`config.mk`:
```
export PLATFORM = asap7
export DESIGN_NAME = imem_loader
export DESIGN_NICKNAME = d
export VERILOG_FILES = /design/src/rtl/imem_pkg.sv /design/src/rtl/imem_loader.sv
export SDC_FILE = /design/constraint.sdc
export NUM_CORES = 1
export LEC_CHECK = 0
export ABC_AREA = 1
export BUFFER_PORTS_ARGS = -buffer_cell BUFx2_ASAP7_75t_R
export CORE_MARGIN = 1
export CORE_UTILIZATION = 50
export CORNER = WC
export DETAILED_ROUTE_END_ITERATION = 12
export PLACE_DENSITY = 0.72
export SYNTH_ARGS = -nofsm -noshare
export SYNTH_HDL_FRONTEND = slang
export SYNTH_SLANG_ARGS = --single-unit
```
`constraint.sdc`:
```
# times in ps, capacitances in fF
create_clock -name CLOCK_50 -period 650 [get_ports CLOCK_50]
set_clock_uncertainty 10 [all_clocks]
set_input_delay 195 -clock CLOCK_50 [delete_from_list [all_inputs] [get_ports CLOCK_50]]
set_output_delay 195 -clock CLOCK_50 [all_outputs]
set_load 1 [all_outputs]
```
`src/rtl/imem_pkg.sv`:
```
// Shared constants and loader state encoding for the instruction-memory path.
// The processor top reuses the address/data widths from here.
package imem_pkg;

   localparam int IMEM_ADDR_W = 12;
   localparam int IMEM_DATA_W = 16;
   localparam int IMEM_DEPTH  = 4096;
   localparam int IMEM_LEN_W  = 16;

   typedef enum logic [2:0] {
      S_LEN_HI,
      S_LEN_LO,
      S_DATA_HI,
      S_DATA_LO,
      S_WRITE,
      S_CHECK,
      S_DONE,
      S_ERROR
   } imem_state_t;

   // States in which the loader takes a byte from the stream.
   function automatic logic state_takes_byte(input imem_state_t s);
      return (s == S_LEN_HI) || (s == S_LEN_LO) || (s == S_DATA_HI) ||
             (s == S_DATA_LO) || (s == S_CHECK);
   endfunction

endpackage

```
`src/rtl/imem_loader.sv`:
```
// Byte-stream program loader: assembles 16-bit words, writes them to instruction
// memory from address 0, verifies an XOR checksum and then releases the CPU.
//
// state     | meaning
// ----------+---------------------------------------------------------
// S_LEN_HI  | waiting for word-count high byte
// S_LEN_LO  | waiting for word-count low byte; range check on count
// S_DATA_HI | waiting for instruction MSB byte
// S_DATA_LO | waiting for instruction LSB byte
// S_WRITE   | one-cycle memory write strobe, stream stalled
// S_CHECK   | waiting for checksum byte
// S_DONE    | image verified; CPU released one cycle after entry
// S_ERROR   | oversize count or checksum mismatch; CPU held in reset
module imem_loader
   import imem_pkg::*;
#(
   parameter int ADDR_W = IMEM_ADDR_W,
   parameter int DATA_W = IMEM_DATA_W,
   parameter int DEPTH  = IMEM_DEPTH
) (
   input  logic              CLOCK_50,
   input  logic              reset,
   input  logic              start,
   input  logic              byte_valid,
   input  logic [7:0]        byte_data,
   output logic              byte_ready,
   output logic              mem_wren,
   output logic [ADDR_W-1:0] mem_address,
   output logic [DATA_W-1:0] mem_data,
   output logic              cpu_reset,
   output logic              done,
   output logic              error,
   output logic [ADDR_W:0]   words_loaded
);

   localparam logic [IMEM_LEN_W:0] L_DEPTH = (IMEM_LEN_W + 1)'(DEPTH);

   imem_state_t               r_state;
   imem_state_t               w_next;
   logic [IMEM_LEN_W-1:0]     r_len;
   logic [7:0]                r_hi;
   logic [7:0]                r_csum;
   logic [DATA_W-1:0]         r_mem_data;
   logic [ADDR_W:0]           r_words;
   logic                      r_ready;
   logic                      r_cpu_reset;

   logic                      w_xfer;
   logic [IMEM_LEN_W-1:0]     w_len_full;
   logic [ADDR_W:0]           w_words_inc;
   logic                      w_last_word;

   assign w_xfer      = byte_valid & r_ready;
   assign w_len_full  = {r_len[IMEM_LEN_W-1:8], byte_data};
   assign w_words_inc = r_words + 1'b1;
   assign w_last_word = (IMEM_LEN_W'(w_words_inc) == r_len);

   always_comb begin
      w_next = r_state;
      case (r_state)
         S_LEN_HI: begin
            if (w_xfer) w_next = S_LEN_LO;
         end
         S_LEN_LO: begin
            if (w_xfer) begin
               if ({1'b0, w_len_full} > L_DEPTH) w_next = S_ERROR;
               else if (w_len_full == '0)        w_next = S_CHECK;
               else                              w_next = S_DATA_HI;
            end
         end
         S_DATA_HI: begin
            if (w_xfer) w_next = S_DATA_LO;
         end
         S_DATA_LO: begin
            if (w_xfer) w_next = S_WRITE;
         end
         S_WRITE: begin
            w_next = w_last_word ? S_CHECK : S_DATA_HI;
         end
         S_CHECK: begin
            if (w_xfer) w_next = (byte_data == r_csum) ? S_DONE : S_ERROR;
         end
         S_DONE, S_ERROR: begin
            if (start) w_next = S_LEN_HI;
         end
         default: w_next = S_LEN_HI;
      endcase
   end

   // Ready is registered from the next state so it never depends on byte_valid
   // within a cycle, and it reads low for the first cycle out of reset.
   always_ff @(posedge CLOCK_50) begin
      if (reset) begin
         r_state     <= S_LEN_HI;
         r_len       <= '0;
         r_hi        <= '0;
         r_csum      <= '0;
         r_mem_data  <= '0;
         r_words     <= '0;
         r_ready     <= 1'b0;
         r_cpu_reset <= 1'b1;
      end else begin
         r_state     <= w_next;
         r_ready     <= state_takes_byte(w_next);
         r_cpu_reset <= !((r_state == S_DONE) && !start);
         case (r_state)
            S_LEN_HI: begin
               if (w_xfer) r_len[IMEM_LEN_W-1:8] <= byte_data;
            end
            S_LEN_LO: begin
               if (w_xfer) r_len[7:0] <= byte_data;
            end
            S_DATA_HI: begin
               if (w_xfer) begin
                  r_hi   <= byte_data;
                  r_csum <= r_csum ^ byte_data;
               end
            end
            S_DATA_LO: begin
               if (w_xfer) begin
                  r_mem_data <= {r_hi, byte_data};
                  r_csum     <= r_csum ^ byte_data;
               end
            end
            S_WRITE: begin
               r_words <= w_words_inc;
            end
            S_DONE, S_ERROR: begin
               if (start) begin
                  r_words <= '0;
                  r_csum  <= '0;
               end
            end
            default: ;
         endcase
      end
   end

   assign byte_ready   = r_ready;
   assign mem_wren     = (r_state == S_WRITE);
   assign mem_address  = r_words[ADDR_W-1:0];
   assign mem_data     = r_mem_data;
   assign cpu_reset    = r_cpu_reset;
   assign done         = (r_state == S_DONE);
   assign error        = (r_state == S_ERROR);
   assign words_loaded = r_words;

endmodule

```
After elaboration in Yosys (flattened, before gate mapping)

Index checks and enable logic that the tools add are counted.

Add/sub/neg operators: 1
$lt $le $gt $ge: 1
Equality and inequality tests: 15
Muxes and demuxes: 16
Bitwise logic cells: 2
Reduce and logical (&&, ||, !) cells: 20

Operators by type and width:

| operator                | count |
|---|---|
| $mux W3                 | 9 |
| $pmux W13 S2            | 1 |
| $pmux W3 S7             | 1 |
| $eq A13 B16 Y1          | 1 |
| $gt A16 B13 Y1 const B  | 1 |
| $logic_not A16 Y1       | 1 |
| $mux W8                 | 2 |
| $pmux W8 S2             | 1 |
| $eq A3 B3 Y1 const B    | 5 |
| $add A13 B1 Y13 const B | 1 |
| $mux W13                | 1 |
| $eq A3 B2 Y1 const B    | 4 |
| $reduce_and A2 Y1       | 5 |
| $eq A8 B8 Y1            | 1 |
| $xor A8 B8 Y8           | 1 |
| $eq A3 B1 Y1 const B    | 2 |
| $logic_not A3 Y1        | 2 |
| $logic_or A1 B1 Y1      | 4 |
| $reduce_bool A2 Y1      | 2 |
| $reduce_or A2 Y1        | 2 |
| $reduce_and A3 Y1       | 1 |
| $logic_not A1 Y1        | 2 |
| $ne A2 B1 Y1 const B    | 1 |
| $ne A2 B2 Y1 const B    | 1 |
| other kinds (3)         | 3 |

Register bits after elaboration: 66
Input bits: 12

Logic depth before layout (Yosys ltp)

Gate-level depths: netlist (run 1).

Depth after elaboration: 10
Gate-level depth with buffers: 14
Mapped depth without buffers: 13

Worst setup path before layout (run 1)

No wires, ideal clock.

Kind: input to register
From: input byte_valid
To: register r_ready (netlist: byte_ready)
Arrival time: 520.6 ps
Path slack: 109.2 ps
Stages: 9
Cells stage by stage: INVx1 -> NOR2x1 -> AND3x1 -> INVx1 -> OA211x2 -> NAND2x1 -> AOI21x1 -> NAND2x1 -> OAI21x1

Longest elaborated chain between the ends: 8

Ends and longest elaborated chain:

| what                                             | line               | RTL |
|---|---|---|
| start, declared                                  | imem_loader.sv:24  | `input logic byte_valid,` |
| $and A1 B1 Y1 *                                  | imem_loader.sv:53  | `assign w_xfer = byte_valid & r_ready;` |
| $mux W3 (on tied branches)                       | -                  |  |
| $pmux W3 S7 *                                    | imem_loader.sv:60  | `case (r_state)` |
| $eq A3 B1 Y1 or $logic_not A3 Y1 (tied branches) | imem_pkg.sv:23     | `return (s == S_LEN_HI) \|\| (s == S_LEN_LO) \|\| (s == S_DATA_HI) \|\|` |
| $logic_or A1 B1 Y1 (3 in series)                 | imem_pkg.sv:23     |  |
| $logic_or A1 B1 Y1 *                             | imem_pkg.sv:24     | `(s == S_DATA_LO) \|\| (s == S_CHECK);` |
| end signal, assigned                             | imem_loader.sv:104 | `r_ready <= state_takes_byte(w_next);` |
| end, declared                                    | imem_loader.sv:45  | `logic r_ready;` |

Mark *: on every way between the ends. The rest lies on a longest branch, timed or not.
A chain may end at the register's enable or synchronous reset.

Worst setup path in the final report (run 1)

From: register r_words[1] (netlist: words_loaded[1])
To: register r_ready (netlist: byte_ready)

Longest elaborated chain between the ends: 9

Ends and longest elaborated chain:

| what                                             | line               | RTL |
|---|---|---|
| start, declared                                  | imem_loader.sv:44  | `logic [ADDR_W:0] r_words;` |
| start signal, assigned                           | imem_loader.sv:126 | `r_words <= w_words_inc;` |
| $add A13 B1 Y13 *                                | imem_loader.sv:55  | `assign w_words_inc = r_words + 1'b1;` |
| $eq A13 B16 Y1 *                                 | imem_loader.sv:56  | `assign w_last_word = (IMEM_LEN_W'(w_words_inc) == r_len);` |
| $mux W3 *                                        | imem_loader.sv:78  | `w_next = w_last_word ? S_CHECK : S_DATA_HI;` |
| $pmux W3 S7 *                                    | imem_loader.sv:60  |  |
| $eq A3 B1 Y1 or $logic_not A3 Y1 (tied branches) | imem_pkg.sv:23     |  |
| $logic_or A1 B1 Y1 (3 in series)                 | imem_pkg.sv:23     |  |
| $logic_or A1 B1 Y1 *                             | imem_pkg.sv:24     |  |

Marked as above.

==> reports/qor.txt, run 1 <==
Status -> complete, no violations
Synth Warn # -> 1
M4 Use GR -> 2.872%
Slew HR -> 33.41%
GRT M2 Usage -> 19.21%
CORE AREA -> 117.8 sq um
Ant. Diodes -> 0
Drt drc -> 0
Post-route insts no fill -> 620
Max-slew violation total from the final report -> 0
Critical path capture point type -> flop
DR pass1 iterations -> 2
Hold buffers post-CTS -> 0
Clock Sinks -> 66
Mapped cell area -> 60.29 sq um
Largest cells by area after synthesis -> DFFHQNx1, OA21x2, INVx1, NAND2x1, BUFx2
RSZ-0062 raised after global routing -> false
Post-cts resize count -> 0
Placer's final routability congestion estimate -> 0.5300
Post-synthesis sequential area ratio -> 31.92%
Final Setup Violations -> 0
Crit path kind -> reg -> reg
Clock Path Buffers -> 2
Wire per inst -> 1.808 um
H-tree Lvls -> 3
Top Ports -> 58
Largest net degree at the start of global routing -> 57
Setup bufs post-CTS -> 0
Synth unique cells -> 28
Vias in the first global route -> 4027
DR vias/cell -> 6.635
Post-Syn Instances -> 514
Max-cap violations -> 0
Setup Total Neg Slack -> 0 ps
Leakage Power -> 0.8649 uW
Port Buffers -> 57
Hold Path Class -> reg -> reg
First-pass GRT wire length -> 1843 um
CP Launch Type -> flop
M3 Resource Use GR -> 16.57%
TritonCTS Buffers -> 9
Final wirelength -> 1121 um
Clock Latency Late Sink -> 91 ps
Dpl cells -> 604
Yosys top cell by area -> DFFHQNx1
Average size of a mapped cell -> 0.1173 sq um
Fin crit period -> 611.8 ps
Starting DRT DRC Count -> 139
Clock-pin slew on the worst setup and hold paths -> 34 ps
All-Layer GR Usage -> 8.506%
Die area -> 168.5 sq um
Gr ovfl total -> 0
Initial core utilization -> 51.18%
Max frequency -> 1634 MHz
Worst Path Arrival -> 671 ps
Final hold violations -> 0
Final ANT Viol Nets -> 0
Share of cells above drive strength 1 -> 36.11%
Yosys top cell area share -> 31.92%
Pin slew with the least headroom to its limit -> 213.1 ps
GR peak layer -> M2
Period utilisation layout -> 94.13%
DP HPWL -> 850 um
Root Driver -> BUFx4
Row cnt -> 40
PwrDens -> 3376 nW/um^2
Maximum vdd drop -> 0.001518 V
DR vias -> 4114
Seq cells post-synth -> 66
Worst Path Max Fanout -> 8
CTS tree -> done
Die height -> 12.98 um
Synth Net Count -> 526
Final nets -> 547
Area added between synthesis and finish -> 7.207%
Critical path data required time -> 709 ps
DIE WIDTH -> 12.98 um
stage by stage:
stage          power, uW  instance area, sq um  setup slack, ps  hold WS (ps)  utilization (%)
2_1_floorplan      152.5                 60.29            109.2         65.58                -
3_3_place_gp       155.5                 62.99            68.16         67.75            53.47
3_5_place_dp       156.1                 62.99            42.42         69.44            53.47
4_1_cts            218.9                 64.63            38.00         69.72            54.86
5_1_grt            224.6                 64.63            1.078         73.67            54.86
6_report           218.2                 64.63            38.16         69.69            54.86
final timing paths:
kind                   start          end  slack [ps]  depth (start not counted)
max reg2reg  words_loaded[1]   byte_ready          38                         12
min              mem_data[9]  mem_data[9]          70                          1
min reg2reg      mem_data[9]  mem_data[9]          70                          1
max          words_loaded[1]   byte_ready          38                         12
report_power, final:
part,internal [uW],switching (uW)
registers,103,5.23
clock network,30.9,34.8
logic,19.8,23.9
area by class of cell:
cell class | instances | area (sq um)
Sequential cell | 66 | 19.25
Tap cell | 80 | 2.333
Timing Repair Buffer | 63 | 4.636
Clock buffer | 13 | 1.385
Fill cell | 612 | 53.17
Inverter | 95 | 4.184
Clock inverter | 3 | 0.2624
Multi-Input combinational cell | 300 | 32.59
synthesized netlist by cell type:
| cell | count |
|---|---|
| NAND2x1 | 42 |
| AO32x1 | 11 |
| INVx2 | 1 |
| AND2x2 | 25 |
| XOR2x2 | 10 |
| NOR2x2 | 2 |
| OA211x2 | 23 |
| OR2x2 | 1 |
| XNOR2x2 | 5 |
| NAND2x2 | 6 |
| AOI211x1 | 3 |
| NOR2x1 | 32 |
| BUFx2 | 48 |
| OR4x1 | 5 |
| DFFHQNx1 | 66 |
| OR3x1 | 2 |
| NAND3x1 | 13 |
| INVx1 | 94 |
| BUFx3 | 1 |
| AOI21x1 | 21 |
| AND3x1 | 8 |
| BUFx6f | 3 |
| NOR3x1 | 8 |
| AND4x1 | 2 |
| OAI21x1 | 23 |
| BUFx12f | 1 |
| OA21x2 | 42 |
| AO21x1 | 16 |
kinds of logic after synthesis:
kind of cell,Yosys count,synth area share [%]
compound gates,139,25.39
simple gates,146,24.67
buf+inv,148,14.03
xor+xnor,15,3.990
flops,66,31.92
critical path, stage by stage, from the launching register on:
cell      delay (ps)
DFFHQNx1         127
NOR2x2            61
NAND2x2           65
NOR2x2            65
AOI21x1           52
NOR3x1            33
NOR2x1            24
NOR2x1            20
NAND2x1           31
NOR2x1            26
AOI21x1           30
NAND2x1           23
OAI21x1           16
cells in the final DEF (no fill, tap or decap), drive strengths merged:
cell,n
OA21,42
BUF,76
OAI21,23
AOI21,21
OR2,1
XOR2,10
AND2,25
AO32,11
NAND3,13
NAND2,48
AND4,2
OR3,2
AOI211,3
INV,98
XNOR2,5
OR4,5
AO21,16
AND3,8
DFFHQN,66
NOR2,34
NOR3,8
OA211,23
routing by layer:
| layer | routed length (um) | vias up |
|---|---|---|
| M4 | 102 | 41 |
| M7 | 0 | - |
| M3 | 540 | 197 |
| M1 | - | 1671 |
| M5 | 36 | 0 |
| M6 | 0 | 0 |
| M2 | 442 | 2205 |
state kept, by name (all words and copies together), names as in the netlist:
signal,count
byte_ready,1
cpu_reset,1
mem_data,16
r_csum,8
r_hi,8
r_len,16
r_state,3
words_loaded,13
Note: power is estimated with default switching activity, not from simulation.
==> run 2: changes to the inputs <==
- CORE_ASPECT_RATIO: not set -> 1.4
==> run 2 against run 1 <==
  * Die area increased by 0.37%
  * Maximum frequency increased by 1.6%
  * Core utilization increased by 0.93 points
  * Register-to-register slack improved by 9.9 ps
  * Setup slack improved by 9.9 ps
  * Power increased by 5.7%
  * Critical path depth unchanged
  * Cell count increased by 2.3%
  * Clock power increased by 19%
  * First-iteration DRC count decreased by 40%
  * Combinational power about the same
==> reports/qor.txt, run 2 (synthesis results as in run 1) <==
Die area -> 169.1 sq um
RSZ-0062 raised after global routing -> false
Final hold violations -> 0
Vias in the first global route -> 4024
Clock Sinks -> 66
Fin worst setup slack -> 48.03 ps
Post-DP Area -> 63.35 sq um
Die height -> 14.99 um
Post-cts resize count -> 0
Final nets -> 547
Final Instance Area -> 65.38 sq um
Final wirelength -> 1138 um
R2R setup slack -> 48 ps
Setup bufs post-CTS -> 0
Area added between synthesis and finish -> 8.441%
Crit path max-delay cell type -> DFFHQNx1
Setup Total Neg Slack -> 0 ps
M4 WL post-DR -> 78 um
Reg-to-reg endpoint -> byte_ready
Critical path data required time -> 708 ps
Clock Latency Late Sink -> 92 ps
Critical-path cell list -> NOR2x2 > NAND2x2 > NOR2x2 > AOI21x1 > NOR3x1 > NOR2x1 > NOR2x1 > NAND2x1 > NOR2x1 > AOI21x1 > NAND2x1 > OAI21x1
Ant. Diodes -> 0
DR vias -> 4152
Leakage Power -> 0.8731 uW
Crit path to -> byte_ready
Layout fillers -> 639
CTS tree -> done
Max frequency -> 1661 MHz
Clock-pin slew on the worst setup and hold paths -> 36 ps
Critical path capture point type -> flop
Wire per inst -> 1.795 um
CP Launch Type -> flop
Hold buffers post-CTS -> 0
Critical path origin -> words_loaded[1]
First-pass GRT wire length -> 1861 um
TritonCTS Buffers -> 9
Drt drc -> 0
Critical path's largest stage delay -> 125 ps
DR WL M3 -> 600 um
Hold path cells -> 1
Port Buffers -> 57
Max-slew violation total from the final report -> 0
Initial core utilization -> 51.45%
Largest net degree at the start of global routing -> 51
Pre-CTS setup slack -> 54.06 ps
Top Ports -> 58
Row cnt -> 47
Most frequent cells in the layout -> INVx1, DFFHQNx1, BUFx2
Wl on M2 -> 417 um
Fin crit period -> 602.0 ps
Root Driver -> BUFx4
H-tree Lvls -> 3
Crit path kind -> reg -> reg
All-Layer GR Usage -> 8.566%
Delay-heaviest family, CP -> simple AND/OR/NAND/NOR gates
Worst Path Max Fanout -> 8
Final Setup Violations -> 0
CORE AREA -> 117.2 sq um
Util after Layout -> 55.79%
Maximum vdd drop -> 0.001322 V
PwrDens -> 3526 nW/um^2
Reg-to-Reg Start -> words_loaded[1]
DR vias/cell -> 6.549
Gr ovfl total -> 0
CP bufs+invs -> 0
Slew HR -> 21.17%
Pin slew with the least headroom to its limit -> 252.2 ps
Status -> complete, no violations
Final ANT Viol Nets -> 0
DIE WIDTH -> 11.28 um
Period utilisation layout -> 92.61%
Share of cells above drive strength 1 -> 36.11%
Cell count along the critical path -> 12
Hold Path Class -> reg -> reg
Placer's final routability congestion estimate -> 0.5712
R2r worst-path depth -> 12
Starting DRT DRC Count -> 84
DR pass1 iterations -> 3
Worst Path Arrival -> 660 ps
Most common cell after layout, fill and taps aside -> INVx1
DP HPWL -> 867.4 um
Clock Path Buffers -> 2
Max-cap violations -> 0
Most used cell, CP -> NOR2x1
-- run 2: cell types whose count changed in the layout (fill, tap and decap cells not counted) --
cell,before,now
INVx5,0,2
BUFx2,64,63
BUFx24,0,1
BUFx5,1,0
INVx6,1,0
-- run 2: where the power goes --
group | leakage (uW) | internal, uW | switching (uW) | total, uW
logic | 0.666 | 19.7 | 23.9 | 44.3
clock network | 0.0365 | 41.3 | 36.8 | 78.2
registers | 0.170 | 103 | 5.20 | 108
-- run 2: layout make-up --
type | count | area (sq um) | area share (%)
clock inverters | 4 | 0.3499 | 0.5352
multi-input cells | 300 | 32.59 | 49.84
well taps | 94 | 2.741 | 4.193
flip-flops and latches | 66 | 19.25 | 29.44
clock buffers | 12 | 1.677 | 2.565
repair buffers | 63 | 4.593 | 7.025
inverters | 95 | 4.184 | 6.401
-- run 2: per-stage QoR --
stage | hold WS, ps | total power (uW) | cells
after floorplan | 65.58 | 152.5 | 514
after global placement | 68.48 | 155.6 | 618
after detailed placement | 68.95 | 156.0 | 618
after CTS | 68.95 | 231.0 | 634
after global routing | 72.38 | 236.2 | 634
final | 69.32 | 230.5 | 634
-- run 2: worst min-delay path by stage --
stage                      from           to  slack, ps
detailed placement  mem_data[9]  mem_data[9]         69
CTS                 mem_data[9]  mem_data[9]         69
floorplan           mem_data[9]  mem_data[9]         66
global route        mem_data[9]  mem_data[9]         72
finish              mem_data[9]  mem_data[9]         69
global placement    mem_data[9]  mem_data[9]         68
-- run 2: routing by layer --
layer | up-vias | global-route usage (%) | part of all wire, %
M1 | 1671 | - | -
M7 | - | 0 | 0
M5 | 0 | 3.307 | 3.7
M6 | 0 | 0 | 0
M2 | 2266 | 17.27 | 37
M3 | 169 | 18.39 | 53
M4 | 46 | 2.403 | 6.9
==> run 3: changes to the inputs <==
- BUFFER_PORTS_ARGS: -buffer_cell BUFx2_ASAP7_75t_R -> -buffer_cell BUFx4_ASAP7_75t_R
- CORE_MARGIN: 1 -> 1.2
==> run 3 against run 2 <==
  * Clock power about the same
  * Power increased by 0.35%
  * Hold slack got worse by 0.13 ps
  * Largest power group unchanged
  * Global-route usage decreased by 0.45 points
  * Largest cell class unchanged
  * Sequential share of layout area decreased by 0.96 points
  * Sequential power about the same
  * Setup slack got worse by 16 ps
  * Combinational power increased by 3%
  * Critical path depth decreased by 9
  * Cell count increased by 0.16%
  * Critical path type is now reg -> out
  * Non-clock buffer count increased by 1
==> reports/qor.txt, run 3 (synthesis results as in run 1) <==
All-Layer GR Usage -> 8.120%
Clock power frac -> 33.7%
CTS tree -> done
Hold buffers post-CTS -> 0
Placer's final routability congestion estimate -> 0.5881
Die area -> 179.8 sq um
Post-cts resize count -> 0
DR pass1 iterations -> 4
Worst Path Max Fanout -> 6
Critical-path cell list -> INVx1 > AND3x1 > BUFx4
First-pass GRT wire length -> 1918 um
Crit path kind -> reg -> out
Final hold violations -> 0
Final Setup Violations -> 0
Critical path data required time -> 445 ps
Starting DRT DRC Count -> 86
Most common cell after layout, fill and taps aside -> INVx1
Final wirelength -> 1168 um
Row cnt -> 47
Status -> complete, no violations
Final ANT Viol Nets -> 0
Top Ports -> 58
Max frequency -> 1619 MHz
Final nets -> 548
Post-DP Area -> 65.16 sq um
Clock Sinks -> 66
Period utilisation layout -> 95.00%
Clock Latency Late Sink -> 93 ps
Vias in the first global route -> 4076
Root Driver -> BUFx4
PwrDens -> 3424 nW/um^2
Setup Total Neg Slack -> 0 ps
Drt drc -> 0
Clock-pin slew on the worst setup and hold paths -> 40 ps
DR vias -> 4152
DP HPWL -> 906.8 um
Critical path capture point type -> primary output
Port Buffers -> 57
Clock Path Buffers -> 2
Initial core utilization -> 51.45%
Hold Path Class -> reg -> reg
TritonCTS Buffers -> 9
Final Instance Area -> 67.58 sq um
DIE WIDTH -> 11.68 um
Pin slew with the least headroom to its limit -> 208.0 ps
Most frequent cells in the layout -> INVx1, DFFHQNx1, BUFx4
Worst Path Arrival -> 413 ps
CP Launch Type -> flop
Sw Share -> 30.35%
Share of cells above drive strength 1 -> 36.23%
Leakage Power -> 0.9687 uW
Die height -> 15.39 um
Int Power -> 160.2 uW
Fin worst setup slack -> 32.50 ps
Area added between synthesis and finish -> 12.09%
Critical path's largest stage delay -> 112 ps
DR vias/cell -> 6.539
Maximum vdd drop -> 0.001548 V
CORE AREA -> 117.2 sq um
R2R setup slack -> 44 ps
Switch Pwr -> 70.22 uW
Slew HR -> 35.00%
Ant. Diodes -> 0
H-tree Lvls -> 3
Crit path max-delay cell type -> DFFHQNx1
Combinational share of power -> 19.7%
Max-cap violations -> 0
Largest net degree at the start of global routing -> 30
Setup bufs post-CTS -> 0
Pre-CTS setup slack -> 52.57 ps
RSZ-0062 raised after global routing -> false
Fin crit period -> 617.5 ps
Sequential share of power -> 46.6%
Max-slew violation total from the final report -> 0
Wire per inst -> 1.839 um
Gr ovfl total -> 0
-- run 3: changes by cell type in the layout (fill, tap and decap cells not counted), sizes merged --
| cell | previous run | this run |
|---|---|---|
| CKINVDC | 0 | 2 |
| BUF | 75 | 74 |
-- run 3: routing by layer --
metal	track usage, %	vias to the layer above	share of wire [%]	wire length, um
M6	0	0	0	0
M3	17.34	185	54	627
M5	2.712	0	3.3	38
M2	16.73	2252	36	421
M1	-	1673	-	-
M4	2.441	42	6.9	81
M7	0	-	0	0
-- run 3: path summary, 6_finish.rpt --
path                        start          end  cells past startpoint
setup reg to reg  words_loaded[1]   byte_ready                     12
hold / removal        mem_data[9]  mem_data[9]                      1
hold reg to reg       mem_data[9]  mem_data[9]                      1
setup / recovery       r_state[2]     mem_wren                      3
-- run 3: worst max-delay path: cells and delay by family (launching register included) --
family	cells	cell delay [ps]
buf+inv	2	122
flops	1	112
simple gates	1	84
-- run 3: power by group through the flow --
stage          Sequential, uW  Clock [uW]  Combinational [uW]
3_3_place_gp              112           0                45.0
4_1_cts                   108        78.3                45.6
6_report                  108        77.9                45.6
2_1_floorplan             111           0                41.8
3_5_place_dp              112           0                45.4
5_1_grt                   108        81.9                48.0
-- run 3: final cells by class --
type                       instances  area, sq um
fill                             679        49.60
sequential                        66        19.25
tap                               94        2.741
timing repair buffer              64        6.401
clock inverter                     6        1.064
multi-input combinational        300        32.59
clock buffer                      10        1.356
inverter                          95        4.184
-- run 3: stage by stage --
stage / hold slack [ps] / cells / total power, uW / utilization, %
after CTS: 69.37 / 635 / 231.9 / 57.67
after floorplan: 65.58 / 514 / 152.5 / -
after global placement: 68.17 / 619 / 156.9 / 55.61
after global routing: 74.79 / 635 / 238.1 / 57.67
after detailed placement: 69.43 / 619 / 157.4 / 55.61
final: 69.19 / 635 / 231.4 / 57.67
